==> src/rtl/adpll_pkg.sv <==
// Shared ADPLL definitions: phase detector state encoding, counter
// direction codes and the default error-word width.
package adpll_pkg;

    localparam int ERR_W_DEFAULT = 12;

    typedef enum logic [3:0] {
        IDLE     = 4'b0001,
        REF_LEAD = 4'b0010,
        GEN_LEAD = 4'b0100,
        REPORT   = 4'b1000
    } pd_state_e;

    typedef enum logic [1:0] {
        DISABLE    = 2'd0,
        COUNT_UP   = 2'd1,
        COUNT_DOWN = 2'd2
    } count_dir_e;

endpackage

==> src/rtl/edge_detect.sv <==
// Rising/falling edge detector for an already-synchronised level, using a
// one-flop history; reset loads the live level so no edge is seen after reset.
module edge_detect (
    input  logic clk,
    input  logic reset,
    input  logic level,
    output logic pos,
    output logic neg
);

    logic prev_r;

    // History flop; reset deliberately captures the current level.
    always_ff @(posedge clk) begin
        if (reset) begin
            prev_r <= level;
        end else begin
            prev_r <= level;
        end
    end

    assign pos = level & ~prev_r;
    assign neg = ~level & prev_r;

endmodule

==> src/rtl/phase_error_detector.sv <==
// Signed phase/frequency error measurement between reference and DCO edges.
// Optional lock detector enabled by defining PHASE_ERR_LOCK_DETECT_EN.
module phase_error_detector
    import adpll_pkg::*;
#(
    parameter int ERR_W    = ERR_W_DEFAULT,
    parameter int LOCK_TOL = 2,
    parameter int LOCK_CNT = 16
) (
    input  logic                    fpga_clk_i,
    input  logic                    reset_i,
    input  logic                    reference_synced_i,
    input  logic                    generated_synced_i,
    output logic signed [ERR_W-1:0] phase_err_o,
    output logic                    err_valid_o,
    output logic                    slip_o,
    output logic                    busy_o,
    output logic                    lock_o
);

    localparam logic signed [ERR_W-1:0] ERR_ZERO = {ERR_W{1'b0}};
    localparam logic signed [ERR_W-1:0] ERR_ONE  = {{(ERR_W-1){1'b0}}, 1'b1};
    localparam logic signed [ERR_W-1:0] ERR_MAX  = {1'b0, {(ERR_W-1){1'b1}}};
    localparam logic signed [ERR_W-1:0] ERR_MIN  = ERR_ZERO - ERR_MAX;

    function automatic logic signed [ERR_W-1:0] sat_step(
        input logic signed [ERR_W-1:0] value,
        input count_dir_e              dir
    );
        case (dir)
            COUNT_UP:   return (value == ERR_MAX) ? value : value + ERR_ONE;
            COUNT_DOWN: return (value == ERR_MIN) ? value : value - ERR_ONE;
            default:    return value;
        endcase
    endfunction

    logic ref_pos_s, ref_neg_s, gen_pos_s, gen_neg_s;
    pd_state_e state_r;
    logic signed [ERR_W-1:0] counter_r;
    logic signed [ERR_W-1:0] phase_err_r;
    logic err_valid_r, slip_r;
    logic rep_valid_s, rep_slip_s;
    logic signed [ERR_W-1:0] rep_err_s;

    edge_detect u_ref_edge (
        .clk   (fpga_clk_i),
        .reset (reset_i),
        .level (reference_synced_i),
        .pos   (ref_pos_s),
        .neg   (ref_neg_s)
    );

    edge_detect u_gen_edge (
        .clk   (fpga_clk_i),
        .reset (reset_i),
        .level (generated_synced_i),
        .pos   (gen_pos_s),
        .neg   (gen_neg_s)
    );

    // Decide whether this cycle closes a comparison and what it reports.
    always_comb begin
        rep_valid_s = 1'b0;
        rep_err_s   = ERR_ZERO;
        rep_slip_s  = 1'b0;
        case (state_r)
            IDLE, REPORT: begin
                if (ref_pos_s && gen_pos_s) begin
                    rep_valid_s = 1'b1;
                end else begin
                    rep_valid_s = 1'b0;
                end
            end
            REF_LEAD: begin
                if (gen_pos_s) begin
                    rep_valid_s = 1'b1;
                    rep_err_s   = counter_r;
                end else if (ref_neg_s) begin
                    rep_valid_s = 1'b1;
                    rep_err_s   = ERR_MAX;
                    rep_slip_s  = 1'b1;
                end else begin
                    rep_valid_s = 1'b0;
                end
            end
            GEN_LEAD: begin
                if (ref_pos_s) begin
                    rep_valid_s = 1'b1;
                    rep_err_s   = counter_r;
                end else if (gen_neg_s) begin
                    rep_valid_s = 1'b1;
                    rep_err_s   = ERR_MIN;
                    rep_slip_s  = 1'b1;
                end else begin
                    rep_valid_s = 1'b0;
                end
            end
            default: rep_valid_s = 1'b0;
        endcase
    end

    // Detector FSM with saturating lead/lag counter and registered report.
    // REPORT re-applies the IDLE rules so an edge seen during it starts a new run.
    always_ff @(posedge fpga_clk_i) begin
        if (reset_i) begin
            state_r     <= IDLE;
            counter_r   <= ERR_ZERO;
            phase_err_r <= ERR_ZERO;
            err_valid_r <= 1'b0;
            slip_r      <= 1'b0;
        end else begin
            err_valid_r <= rep_valid_s;
            if (rep_valid_s) begin
                phase_err_r <= rep_err_s;
                slip_r      <= rep_slip_s;
            end else begin
                phase_err_r <= phase_err_r;
                slip_r      <= slip_r;
            end
            case (state_r)
                IDLE, REPORT: begin
                    if (ref_pos_s && gen_pos_s) begin
                        state_r   <= REPORT;
                        counter_r <= ERR_ZERO;
                    end else if (ref_pos_s) begin
                        state_r   <= REF_LEAD;
                        counter_r <= ERR_ONE;
                    end else if (gen_pos_s) begin
                        state_r   <= GEN_LEAD;
                        counter_r <= ERR_ZERO - ERR_ONE;
                    end else begin
                        state_r   <= IDLE;
                        counter_r <= ERR_ZERO;
                    end
                end
                REF_LEAD: begin
                    if (rep_valid_s) begin
                        state_r   <= REPORT;
                        counter_r <= ERR_ZERO;
                    end else begin
                        state_r   <= REF_LEAD;
                        counter_r <= sat_step(counter_r, COUNT_UP);
                    end
                end
                GEN_LEAD: begin
                    if (rep_valid_s) begin
                        state_r   <= REPORT;
                        counter_r <= ERR_ZERO;
                    end else begin
                        state_r   <= GEN_LEAD;
                        counter_r <= sat_step(counter_r, COUNT_DOWN);
                    end
                end
                default: begin
                    state_r   <= IDLE;
                    counter_r <= ERR_ZERO;
                end
            endcase
        end
    end

    assign phase_err_o = phase_err_r;
    assign err_valid_o = err_valid_r;
    assign slip_o      = slip_r;
    assign busy_o      = (state_r == REF_LEAD) || (state_r == GEN_LEAD);

    if (LOCK_TOL < 0 || LOCK_CNT < 1) begin : g_bad_lock_params
        $error("phase_error_detector: LOCK_TOL must be >= 0 and LOCK_CNT >= 1");
    end

`ifdef PHASE_ERR_LOCK_DETECT_EN
    localparam int RUN_W = $clog2(LOCK_CNT + 1);
    localparam logic [RUN_W-1:0] RUN_MAX = RUN_W'(LOCK_CNT);
    localparam logic [RUN_W-1:0] RUN_ONE = {{(RUN_W-1){1'b0}}, 1'b1};
    localparam logic [ERR_W-1:0] TOL     = ERR_W'(LOCK_TOL);

    logic [RUN_W-1:0] run_r;
    logic             lock_r;
    logic [ERR_W-1:0] abs_err_s;

    assign abs_err_s = rep_err_s[ERR_W-1] ? ERR_ZERO - rep_err_s : rep_err_s;

    // Count consecutive in-tolerance reports; any other report breaks lock.
    always_ff @(posedge fpga_clk_i) begin
        if (reset_i) begin
            run_r  <= {RUN_W{1'b0}};
            lock_r <= 1'b0;
        end else if (rep_valid_s) begin
            if (!rep_slip_s && (abs_err_s <= TOL)) begin
                if (run_r != RUN_MAX) begin
                    run_r  <= run_r + RUN_ONE;
                    lock_r <= (run_r + RUN_ONE == RUN_MAX);
                end else begin
                    run_r  <= run_r;
                    lock_r <= 1'b1;
                end
            end else begin
                run_r  <= {RUN_W{1'b0}};
                lock_r <= 1'b0;
            end
        end else begin
            run_r  <= run_r;
            lock_r <= lock_r;
        end
    end

    assign lock_o = lock_r;
`else
    assign lock_o = 1'b0;
`endif

endmodule
==> config.mk <==
export PLATFORM = asap7
export DESIGN_NAME = phase_error_detector
export DESIGN_NICKNAME = d
export VERILOG_FILES = /design/src/rtl/adpll_pkg.sv /design/src/rtl/edge_detect.sv /design/src/rtl/phase_error_detector.sv
export SDC_FILE = /design/constraint.sdc
export NUM_CORES = 1
export LEC_CHECK = 0
export BUFFER_PORTS_ARGS = -buffer_cell BUFx2_ASAP7_75t_R
export CORE_MARGIN = 1.5
export CORE_UTILIZATION = 40
export CORNER = BC
export CTS_BUF_LIST = BUFx8_ASAP7_75t_R
export CTS_CLUSTER_DIAMETER = 5
export DETAILED_ROUTE_END_ITERATION = 12
export PLACE_DENSITY = 0.57
export SLEW_MARGIN = 10
export SYNTH_ARGS = -nofsm -noshare
export SYNTH_HDL_FRONTEND = slang
export SYNTH_SLANG_ARGS = --single-unit
==> constraint.sdc <==
# times in ps, capacitances in fF
create_clock -name fpga_clk_i -period 230 [get_ports fpga_clk_i]
set_input_delay 69 -clock fpga_clk_i [delete_from_list [all_inputs] [get_ports fpga_clk_i]]
set_output_delay 69 -clock fpga_clk_i [all_outputs]
set_load 5 [all_outputs]
==> metrics.cfg, run 1 <==
[layout]
n_antenna_cell=0
syn2layout_area_growth_pct=17.4
final_util_pct=47.9
drive_above_1_share_pct=39.6
final_cell_area_um2=34.0
fin_nets=278
fillCellCount=392
mostFrequentLayoutCells=INVx1, DFFHQNx1, BUFx3
final_common_cell=INVx1

[power_and_ir_drop]
power.density_mw_per_mm2=17200
total_power_mw=0.584
seqPwrFrac_pct=40.7
combPwrFrac_pct=25.9
power_leakage_nw=23.8
swShare_pct=27.6
irDropWorstVdd_mv=3.68
internal_power_mw=0.423
p_switching_mw=0.161
clkPwrFrac_pct=33.4

[routing]
routed_wl_um=580
ant_nets=0
firstDrtPassIters=4
vias_per_cell=6.51
routedWlPerCell_um=1.72
m2Wirelength_um=230
top_layer_used=M5
wl_m3_um=287
vias=2193
first_iter_violations=40
drc=0
wl_m4_um=40

[sta]
max_slew_margin_pct=80.8
finalHoldViolCount=0
finalCritPeriodShare_pct=98.0
rsz0062_at_grt=no
setup_viol_count_final=0
max_freq_mhz=4440
post-route-min-period_ps=225
tightest_slew_ps=61.5
finalSetupTns_ps=0
slew_violations=0
fin_skew_ps=2.02

[yosys]
syn_inst=240
synthTopCellsByArea=DFFHQNx1, OA21x2, NOR2x1
synth_top_area_share_pct=32.3
yosysSeqAreaShare_pct=32.3
syn_avg_cell_area_um2=0.120
yosys.area.top_type=DFFHQNx1
syn-num-nets=244
synth_warnings=1
synth_area_um2=28.9
yosysUniqueCellTypes=34
ys_seq_elements=32

[grt]
grt_usage_pct=5.37
grt_pass1_wl_um=934
grt_pass1_vias=2023
grt_max_degree=15
grt_remaining_overflow=0

[place]
io_buffers=18
postPlaceCellArea_um2=32.5
gp_congestion=0.543
dp_hpwl_um=441

[floorplan]
die_x_um=11.5
rows=31
initial_core_util_pct=40.7
ios=20
die_area_um2=132
die_h_um=11.5
coreArea_um2=71.0

[worst_hold_path]
hp-start=generated_synced_i
hold_path.class=input pin to flip-flop
hold_depth=1
hold-path-endpoint=u_gen_edge.prev_r$_DFF_P_

[critical_path]
r2r_cells=7
r2r_start=state_r[3]$_SDFF_PP0_
path_max_fanout=13
r2r_setup_slack_ps=5
required_ps=257
path_class=flip-flop to flip-flop
start_kind=flip-flop
worstSetupEndpointType=flip-flop
startpoint=state_r[3]$_SDFF_PP0_
rr_endpoint=counter_r[6]$_SDFFE_PP0P_
arrival_ps=253

[cts]
clk_latency_ps=36
cts_root_buffer=BUFx8
numCtsBuffers=5
htree_levels=2
ctsLongestPathBuffers=2
cts_tree=built
cts.sinks=32
clkSlewWorstSetupHoldPaths_ps=11
postCtsHoldBufs=0

[flow_run]
maxCapViolations=0

[run_status]
status=completed

final cells by class:
cell class                 instances  area (um^2)  area share [%]
multi-input combinational        157         16.4            48.3
inverter                          31         1.36            3.99
clock buffer                       6         1.05            3.09
tie                                1       0.0437           0.129
clock inverter                     2       0.0875           0.258
sequential                        32         9.36            27.6
tap                               62         1.81            5.32
timing repair buffer              46         3.83            11.3
logic make-up (layout without fill, tap and decap cells):
family | count (synthesis) | in the layout | synth area share [%]
AND/OR/NAND/NOR | 83 | 83 | 27.2
buffers and inverters | 50 | 85 | 10.8
XOR/XNOR | 6 | 6 | 3.38
other | 1 | 1 | 0.151
AO/OA/AOI/OAI | 68 | 68 | 26.1
flip-flops | 32 | 32 | 32.3
worst max-delay path by stage:
stage                                             to  slack (ps)
after floorplan           counter_r[10]$_SDFFE_PP0P_          13
after global placement     counter_r[8]$_SDFFE_PP0P_          -6
after detailed placement   counter_r[9]$_SDFFE_PP0P_          -9
after CTS                                     busy_o           2
after global routing       counter_r[4]$_SDFFE_PP0P_         0.7
final                      counter_r[6]$_SDFFE_PP0P_           5
state kept, by name (all words and copies together), names as in the netlist:
register	flops
state_r	4
err_valid_o	1
u_ref_edge.prev_r	1
phase_err_o	12
counter_r	12
slip_o	1
u_gen_edge.prev_r	1
layer usage:
layer | global-route usage [%] | vias up
M7 | 0 | -
M6 | 0 | 0
M5 | 1.81 | 0
M4 | 1.87 | 26
M3 | 11.0 | 108
M2 | 11.3 | 1164
M1 | - | 895
what timing repair did:
item	CTS	global route
setup buffers	2	1
endpoints found under the setup margin	1	1
resized for setup	4	0
pin swaps	0	2
through the flow:
stage | hold WS, ps | setup slack [ps] | std cells
6_report | 35.0 | 4.71 | 337
5_1_grt | 34.1 | 0.664 | 337
4_1_cts | 34.8 | 2.14 | 336
3_5_place_dp | 48.3 | -8.71 | 326
3_3_place_gp | 48.1 | -6.43 | 326
2_1_floorplan | 47.1 | 13.2 | 240
cells in the mapped netlist:
master / number
NAND3x1: 1
NAND2x1: 11
BUFx3: 4
OA21x2: 23
OR2x2: 4
AOI21x1: 5
INVx1: 31
XNOR2x1: 1
TIELOx1: 1
AND4x1: 7
NAND2x2: 1
AND5x1: 1
XNOR2x2: 5
OR5x1: 2
BUFx2: 10
OA222x2: 1
OA211x2: 7
OAI21x1: 4
OR4x1: 6
AO21x1: 13
BUFx6f: 4
AO22x1: 1
OAI22x1: 2
AND3x4: 1
AO32x1: 5
BUFx4f: 1
OR3x1: 10
NOR3x1: 1
NOR2x1: 18
AND2x2: 11
AND3x1: 8
AO221x1: 7
DFFHQNx1: 32
AND3x2: 1
worst max-delay path: stages, from the launching register on:
cell      delay [ps]
DFFHQNx2          47
BUFx3             20
XNOR2x1           15
OR3x1             24
OR3x1             25
AND3x2            27
AOI21x1           33
OA21x2            22
power by group through the flow:
| stage | Clock (mW) | Combinational [mW] | Sequential, mW |
|---|---|---|---|
| after CTS | 0.197 | 0.151 | 0.238 |
| after global placement | 0 | 0.147 | 0.245 |
| after detailed placement | 0 | 0.147 | 0.245 |
| after global routing | 0.203 | 0.157 | 0.239 |
| after floorplan | 0 | 0.127 | 0.244 |
| final | 0.195 | 0.152 | 0.238 |
Power figures use the tool's default switching activity.
==> inputs of run 2 (changes only) <==
==> constraint.sdc (replaced) <==
# times in ps, capacitances in fF
create_clock -name fpga_clk_i -period 270 [get_ports fpga_clk_i]
set_input_delay 81 -clock fpga_clk_i [delete_from_list [all_inputs] [get_ports fpga_clk_i]]
set_output_delay 81 -clock fpga_clk_i [all_outputs]
set_load 5 [all_outputs]
==> run 2 against run 1 <==
Sequential power is 13% lower. Critical path depth is 3 lower. Via count is 4.0% lower. First-iteration DRC count is 28% higher. Total power is 14% lower. Non-clock buffer count is 18 lower. Design area is 4.6% lower. Critical path type is now flip-flop to output port. Final cell count is 5.6% lower. Routed wire length is 0.86% higher. Global-route usage hardly changed. Register-to-register slack better by 40 ps.
==> metrics.cfg, run 2 (same netlist as run 1, synthesis figures left out) <==
[layout]
fin_nets=260  ; -6.5%
final_cell_area_um2=32.4  ; -4.6%
mostFrequentLayoutCells=DFFHQNx1, INVx1, OA21x2
syn2layout_area_growth_pct=12.1
ff_latch_area_um2=9.33  ; -0.31%
fillCellCount=389  ; -0.77%
multi_input_area_um2=16.4  ; about the same
final_common_cell=DFFHQNx1
drive_above_1_share_pct=34.8  ; -4.9 points
n_antenna_cell=0  ; unchanged

[cts]
numCtsBuffers=5  ; unchanged
htree_levels=2  ; unchanged
postCtsHoldBufs=0  ; unchanged
clkSlewWorstSetupHoldPaths_ps=11  ; about the same
cts_root_buffer=BUFx8
cts_setup_buffers=0  ; -2
ctsLongestPathBuffers=2  ; unchanged
cts.sinks=32  ; unchanged
ctsResizeCount=0  ; -4
clk_latency_ps=35  ; about the same
cts_tree=built

[critical_path]
required_ps=189  ; -68 ps
r2r_cells=6  ; -1
start_kind=flip-flop
path_max_fanout=6  ; -7
worstSetupEndpointType=output port
path_class=flip-flop to output port
arrival_ps=170  ; -83 ps

[routing]
drc=0  ; unchanged
routed_wl_um=585  ; +0.86%
vias_per_cell=6.62  ; +1.8%
vias=2106  ; -4.0%
ant_nets=0  ; unchanged
first_iter_violations=51  ; +28%
firstDrtPassIters=3  ; -1
routedWlPerCell_um=1.84  ; +6.9%

[place]
postPlaceCellArea_um2=31.2  ; -4.0%
dp_hpwl_um=431  ; -2.3%
io_buffers=18  ; unchanged
gp_congestion=0.513  ; -5.5%

[floorplan]
die_area_um2=132  ; unchanged
initial_core_util_pct=40.7  ; unchanged
die_h_um=11.5  ; unchanged
die_x_um=11.5  ; unchanged
rows=31  ; unchanged
coreArea_um2=71.0  ; unchanged
ios=20  ; unchanged

[sta]
post-route-min-period_ps=251
setup_viol_count_final=0  ; unchanged
slew_violations=0  ; unchanged
max_slew_margin_pct=80.0  ; -0.79 points
fin_skew_ps=1.32  ; -0.706 ps
rsz0062_at_grt=no
max_freq_mhz=3990
finalHoldViolCount=0  ; unchanged
tightest_slew_ps=64.0  ; +2.53 ps
finalCritPeriodShare_pct=92.8
finalSetupTns_ps=0  ; unchanged

[worst_hold_path]
hold_path.class=input pin to flip-flop
hold_depth=1  ; unchanged

[power_and_ir_drop]
irDropWorstVdd_mv=3.67  ; -0.37%
power.density_mw_per_mm2=15400  ; -10%
power_leakage_nw=21.6  ; -9.1%

[grt]
grt_remaining_overflow=0  ; unchanged
grt_max_degree=17  ; +2
grt_usage_pct=5.37  ; about the same
grt_pass1_vias=1936  ; -4.3%
grt_pass1_wl_um=929  ; -0.54%

[run_status]
status=completed

[flow_run]
maxCapViolations=0  ; unchanged

[run 2: cell count changes in the layout (fill, tap and decap cells not counted), sizes merged]
cell	delta
BUF	-17
INV	-2
[run 2: critical path, cell delays in order, from the launching register on]
cell	delay (ps)
DFFHQNx1	54
NAND2x2	16
OR3x1	26
NAND2x1	15
BUFx2	22
[run 2: final cells by class]
type	count	area share [%]
multi-input combinational	157	50.6
sequential	32	28.8
timing repair buffer	28	6.93
tap	62	5.58
inverter	31	4.18
clock buffer	7	3.78
tie	1	0.135
[run 2: routing by layer]
metal	vias to the layer above	GRT usage (%)	wire length (um)
M1	859	-	-
M2	1136	11.7	235
M3	91	11.3	300
M4	20	1.69	36
M5	0	1.29	13
M6	0	0	0
M7	-	0	0
[run 2: report_power, final]
part	switching [mW]	total (mW)	internal (mW)
Combinational	0.0567	0.112	0.0557
Sequential	0.0143	0.207	0.193
Clock	0.0635	0.180	0.117
[run 2: final timing paths]
| kind | endpoint | startpoint | slack [ps] |
|---|---|---|---|
| setup / recovery | busy_o | state_r[3]$_SDFF_PP0_ | 19 |
| hold / removal | u_gen_edge.prev_r$_DFF_P_ | generated_synced_i | 48 |
| setup reg to reg | counter_r[8]$_SDFFE_PP0P_ | state_r[3]$_SDFF_PP0_ | 45 |
| hold reg to reg | phase_err_o[5]$_SDFFE_PP0P_ | phase_err_o[5]$_SDFFE_PP0P_ | 48 |
[run 2: metrics by stage]
| step | hold slack, ps | setup WS, ps | cells | util (%) | power, mW |
|---|---|---|---|---|---|
| after floorplan | 47.1 | 41.2 | 240 | - | 0.316 |
| after global placement | 48.2 | 16.7 | 311 | 43.9 | 0.324 |
| after detailed placement | 47.8 | 14.6 | 311 | 43.9 | 0.324 |
| after CTS | 47.2 | 20.3 | 318 | 45.7 | 0.501 |
| after global routing | 47.6 | 17.1 | 318 | 45.7 | 0.512 |
| final | 47.8 | 19.5 | 318 | 45.7 | 0.500 |
==> inputs of run 3 (changes only) <==
--- a/config.mk
+++ b/config.mk
@@ -12,7 +12,7 @@
 export CTS_BUF_LIST = BUFx8_ASAP7_75t_R
 export CTS_CLUSTER_DIAMETER = 5
 export DETAILED_ROUTE_END_ITERATION = 12
-export PLACE_DENSITY = 0.57
+export PLACE_DENSITY = 0.59
 export SLEW_MARGIN = 10
 export SYNTH_ARGS = -nofsm -noshare
 export SYNTH_HDL_FRONTEND = slang
==> constraint.sdc (replaced) <==
# times in ps, capacitances in fF
create_clock -name fpga_clk_i -period 215 [get_ports fpga_clk_i]
set_input_delay 64.5 -clock fpga_clk_i [delete_from_list [all_inputs] [get_ports fpga_clk_i]]
set_output_delay 64.5 -clock fpga_clk_i [all_outputs]
set_load 5 [all_outputs]
==> run 3 against run 2 <==
The flow now finishes with violations (negative setup slack). Routed wire length up 4.4%. Final cell count up 12%. Via count up 8.9%. Total power up 34%. Die area unchanged. Critical path depth up 1. Sequential power up 22%. Flip-flop and latch count unchanged. Hold slack worse by 18 ps. First-iteration DRC count up 18%. Core utilization up 5.6 points.
==> metrics.cfg, run 3 (same netlist as run 1, synthesis figures left out) <==
[sta]
fin_skew_ps=1.80  ; +0.486 ps
max_freq_mhz=4440
slew_violations=0  ; unchanged
finalCritPeriodShare_pct=105
post-route-min-period_ps=225
setup_ws_ps=-10.2  ; -29.7 ps
whs_ps=30.1  ; -17.6 ps
tightest_slew_ps=49.5  ; -14.6 ps
finalHoldViolCount=0  ; unchanged
setup_viol_count_final=11  ; +11
max_slew_margin_pct=84.5  ; +4.6 points
rsz0062_at_grt=yes
finalSetupTns_ps=-54.8  ; -54.8 ps

[power_and_ir_drop]
clkPwrFrac_pct=35.0  ; -1.0 points
internal_power_mw=0.489  ; +34%
swShare_pct=27.2  ; +0.30 points
seqPwrFrac_pct=37.5  ; -4.0 points
power.density_mw_per_mm2=18500  ; +20%
irDropWorstVdd_mv=4.57  ; +25%
p_switching_mw=0.183  ; +36%
combPwrFrac_pct=27.5  ; +5.0 points
power_leakage_nw=27.0  ; +25%

[run_status]
violations=negative setup slack
status=complete, but fails checks

[routing]
drc=0  ; unchanged
first_iter_violations=60  ; +18%
routed_wl_um=611  ; +4.4%
vias_per_cell=6.46  ; -2.4%
ant_nets=0  ; unchanged
wl_m4_um=47  ; +31%
m2Wirelength_um=252  ; +7.2%
wl_m3_um=293  ; -2.3%
vias=2294  ; +8.9%
firstDrtPassIters=3  ; unchanged
routedWlPerCell_um=1.72  ; -6.4%

[worst_hold_path]
hold_path.class=input pin to flip-flop

[critical_path]
start_kind=flip-flop
worstSetupEndpointType=output port
path_max_fanout=2  ; -4
path_class=flip-flop to output port
arrival_ps=161  ; -9 ps
required_ps=151  ; -39 ps

[floorplan]
initial_core_util_pct=40.7  ; unchanged
die_h_um=11.5  ; unchanged
die_area_um2=132  ; unchanged
rows=31  ; unchanged
die_x_um=11.5  ; unchanged
ios=20  ; unchanged
coreArea_um2=71.0  ; unchanged

[layout]
final_common_cell=BUFx3
ff_latch_area_um2=9.36  ; +0.31%
stdcell_count=355  ; +12%
fillCellCount=367  ; -5.7%
mostFrequentLayoutCells=BUFx3, INVx1, DFFHQNx1
n_antenna_cell=0  ; unchanged
fin_nets=296  ; +14%
multi_input_area_um2=17.0  ; +3.6%
syn2layout_area_growth_pct=25.8
drive_above_1_share_pct=45.1  ; +10 points

[grt]
grt_remaining_overflow=0  ; unchanged
grt_usage_pct=5.41  ; +0.047 points
grt_pass1_vias=2022  ; +4.4%
grt_max_degree=15  ; -2
grt_pass1_wl_um=951  ; +2.4%

[cts]
numCtsBuffers=5  ; unchanged
ctsLongestPathBuffers=2  ; unchanged
cts_tree=built
clk_latency_ps=36  ; about the same
clkSlewWorstSetupHoldPaths_ps=12  ; about the same
cts_root_buffer=BUFx8
postCtsHoldBufs=0  ; unchanged
cts.sinks=32  ; unchanged
htree_levels=2  ; unchanged

[place]
place_inst=337  ; +8.4%
gp_congestion=0.550  ; +7.2%
dp_hpwl_um=448  ; +3.8%
io_buffers=18  ; unchanged

[flow_run]
maxCapViolations=0  ; unchanged

[run 3: changes by cell type in the layout (fill, tap and decap cells not counted), sizes merged]
cell	previous run	this run
AND3	10	11
INV	31	32
BUF	35	69
AOI21	5	6
[run 3: timing repair]
item	CTS	global route
gates cloned	0	3
resized for setup	4	11
endpoints found under the setup margin	1	12
setup buffers	5	2
pin swaps	3	15
[run 3: cell type report]
| cell class | instances | area share (%) |
|---|---|---|
| Clock buffer | 7 | 3.37 |
| Tie cell | 1 | 0.120 |
| Inverter | 31 | 3.77 |
| Sequential cell | 32 | 25.7 |
| Multi-Input combinational cell | 159 | 46.7 |
| Clock inverter | 1 | 0.200 |
| Tap cell | 62 | 4.97 |
| Timing Repair Buffer | 62 | 15.1 |
[run 3: path summary, 6_finish.rpt]
kind                                from                     endpoint  slack, ps  cells after the start
max                state_r[3]$_SDFF_PP0_                       busy_o        -10                      5
min                   generated_synced_i    u_gen_edge.prev_r$_DFF_P_         30                      1
max reg2reg        state_r[3]$_SDFF_PP0_    counter_r[3]$_SDFFE_PP0P_         -5                      8
min reg2reg  phase_err_o[2]$_SDFFE_PP0P_  phase_err_o[2]$_SDFFE_PP0P_         49                      2
[run 3: critical path: stages (launching register included)]
cell,delay [ps]
DFFHQNx2,46
NAND2x2,8
BUFx3,14
OR3x1,22
NAND2x1,14
BUFx3,19
[run 3: routing by layer]
metal	track usage [%]	share of wire, %	up-vias
M5	1.44	2.9	0
M6	0	0	0
M2	12.2	41	1222
M3	10.9	48	119
M1	-	-	934
M4	1.78	7.7	19
M7	0	0	-
[run 3: power by group through the flow]
stage	combinational [mW]	sequential [mW]	clock, mW
after floorplan	0.136	0.261	0
after global placement	0.173	0.258	0
after detailed placement	0.174	0.258	0
after CTS	0.180	0.251	0.237
after global routing	0.192	0.252	0.244
final	0.185	0.252	0.235
[run 3: per-stage QoR]
| stage | instance area (um^2) | util [%] | worst slack, ps | total power, mW |
|---|---|---|---|---|
| after detailed placement | 33.6 | 47.3 | -20.5 | 0.432 |
| after floorplan | 28.9 | - | 1.24 | 0.397 |
| final | 36.4 | 51.3 | -10.2 | 0.671 |
| after CTS | 35.4 | 49.8 | -9.63 | 0.669 |
| after global routing | 36.4 | 51.3 | -13.9 | 0.688 |
| after global placement | 33.6 | 47.3 | -18.6 | 0.432 |
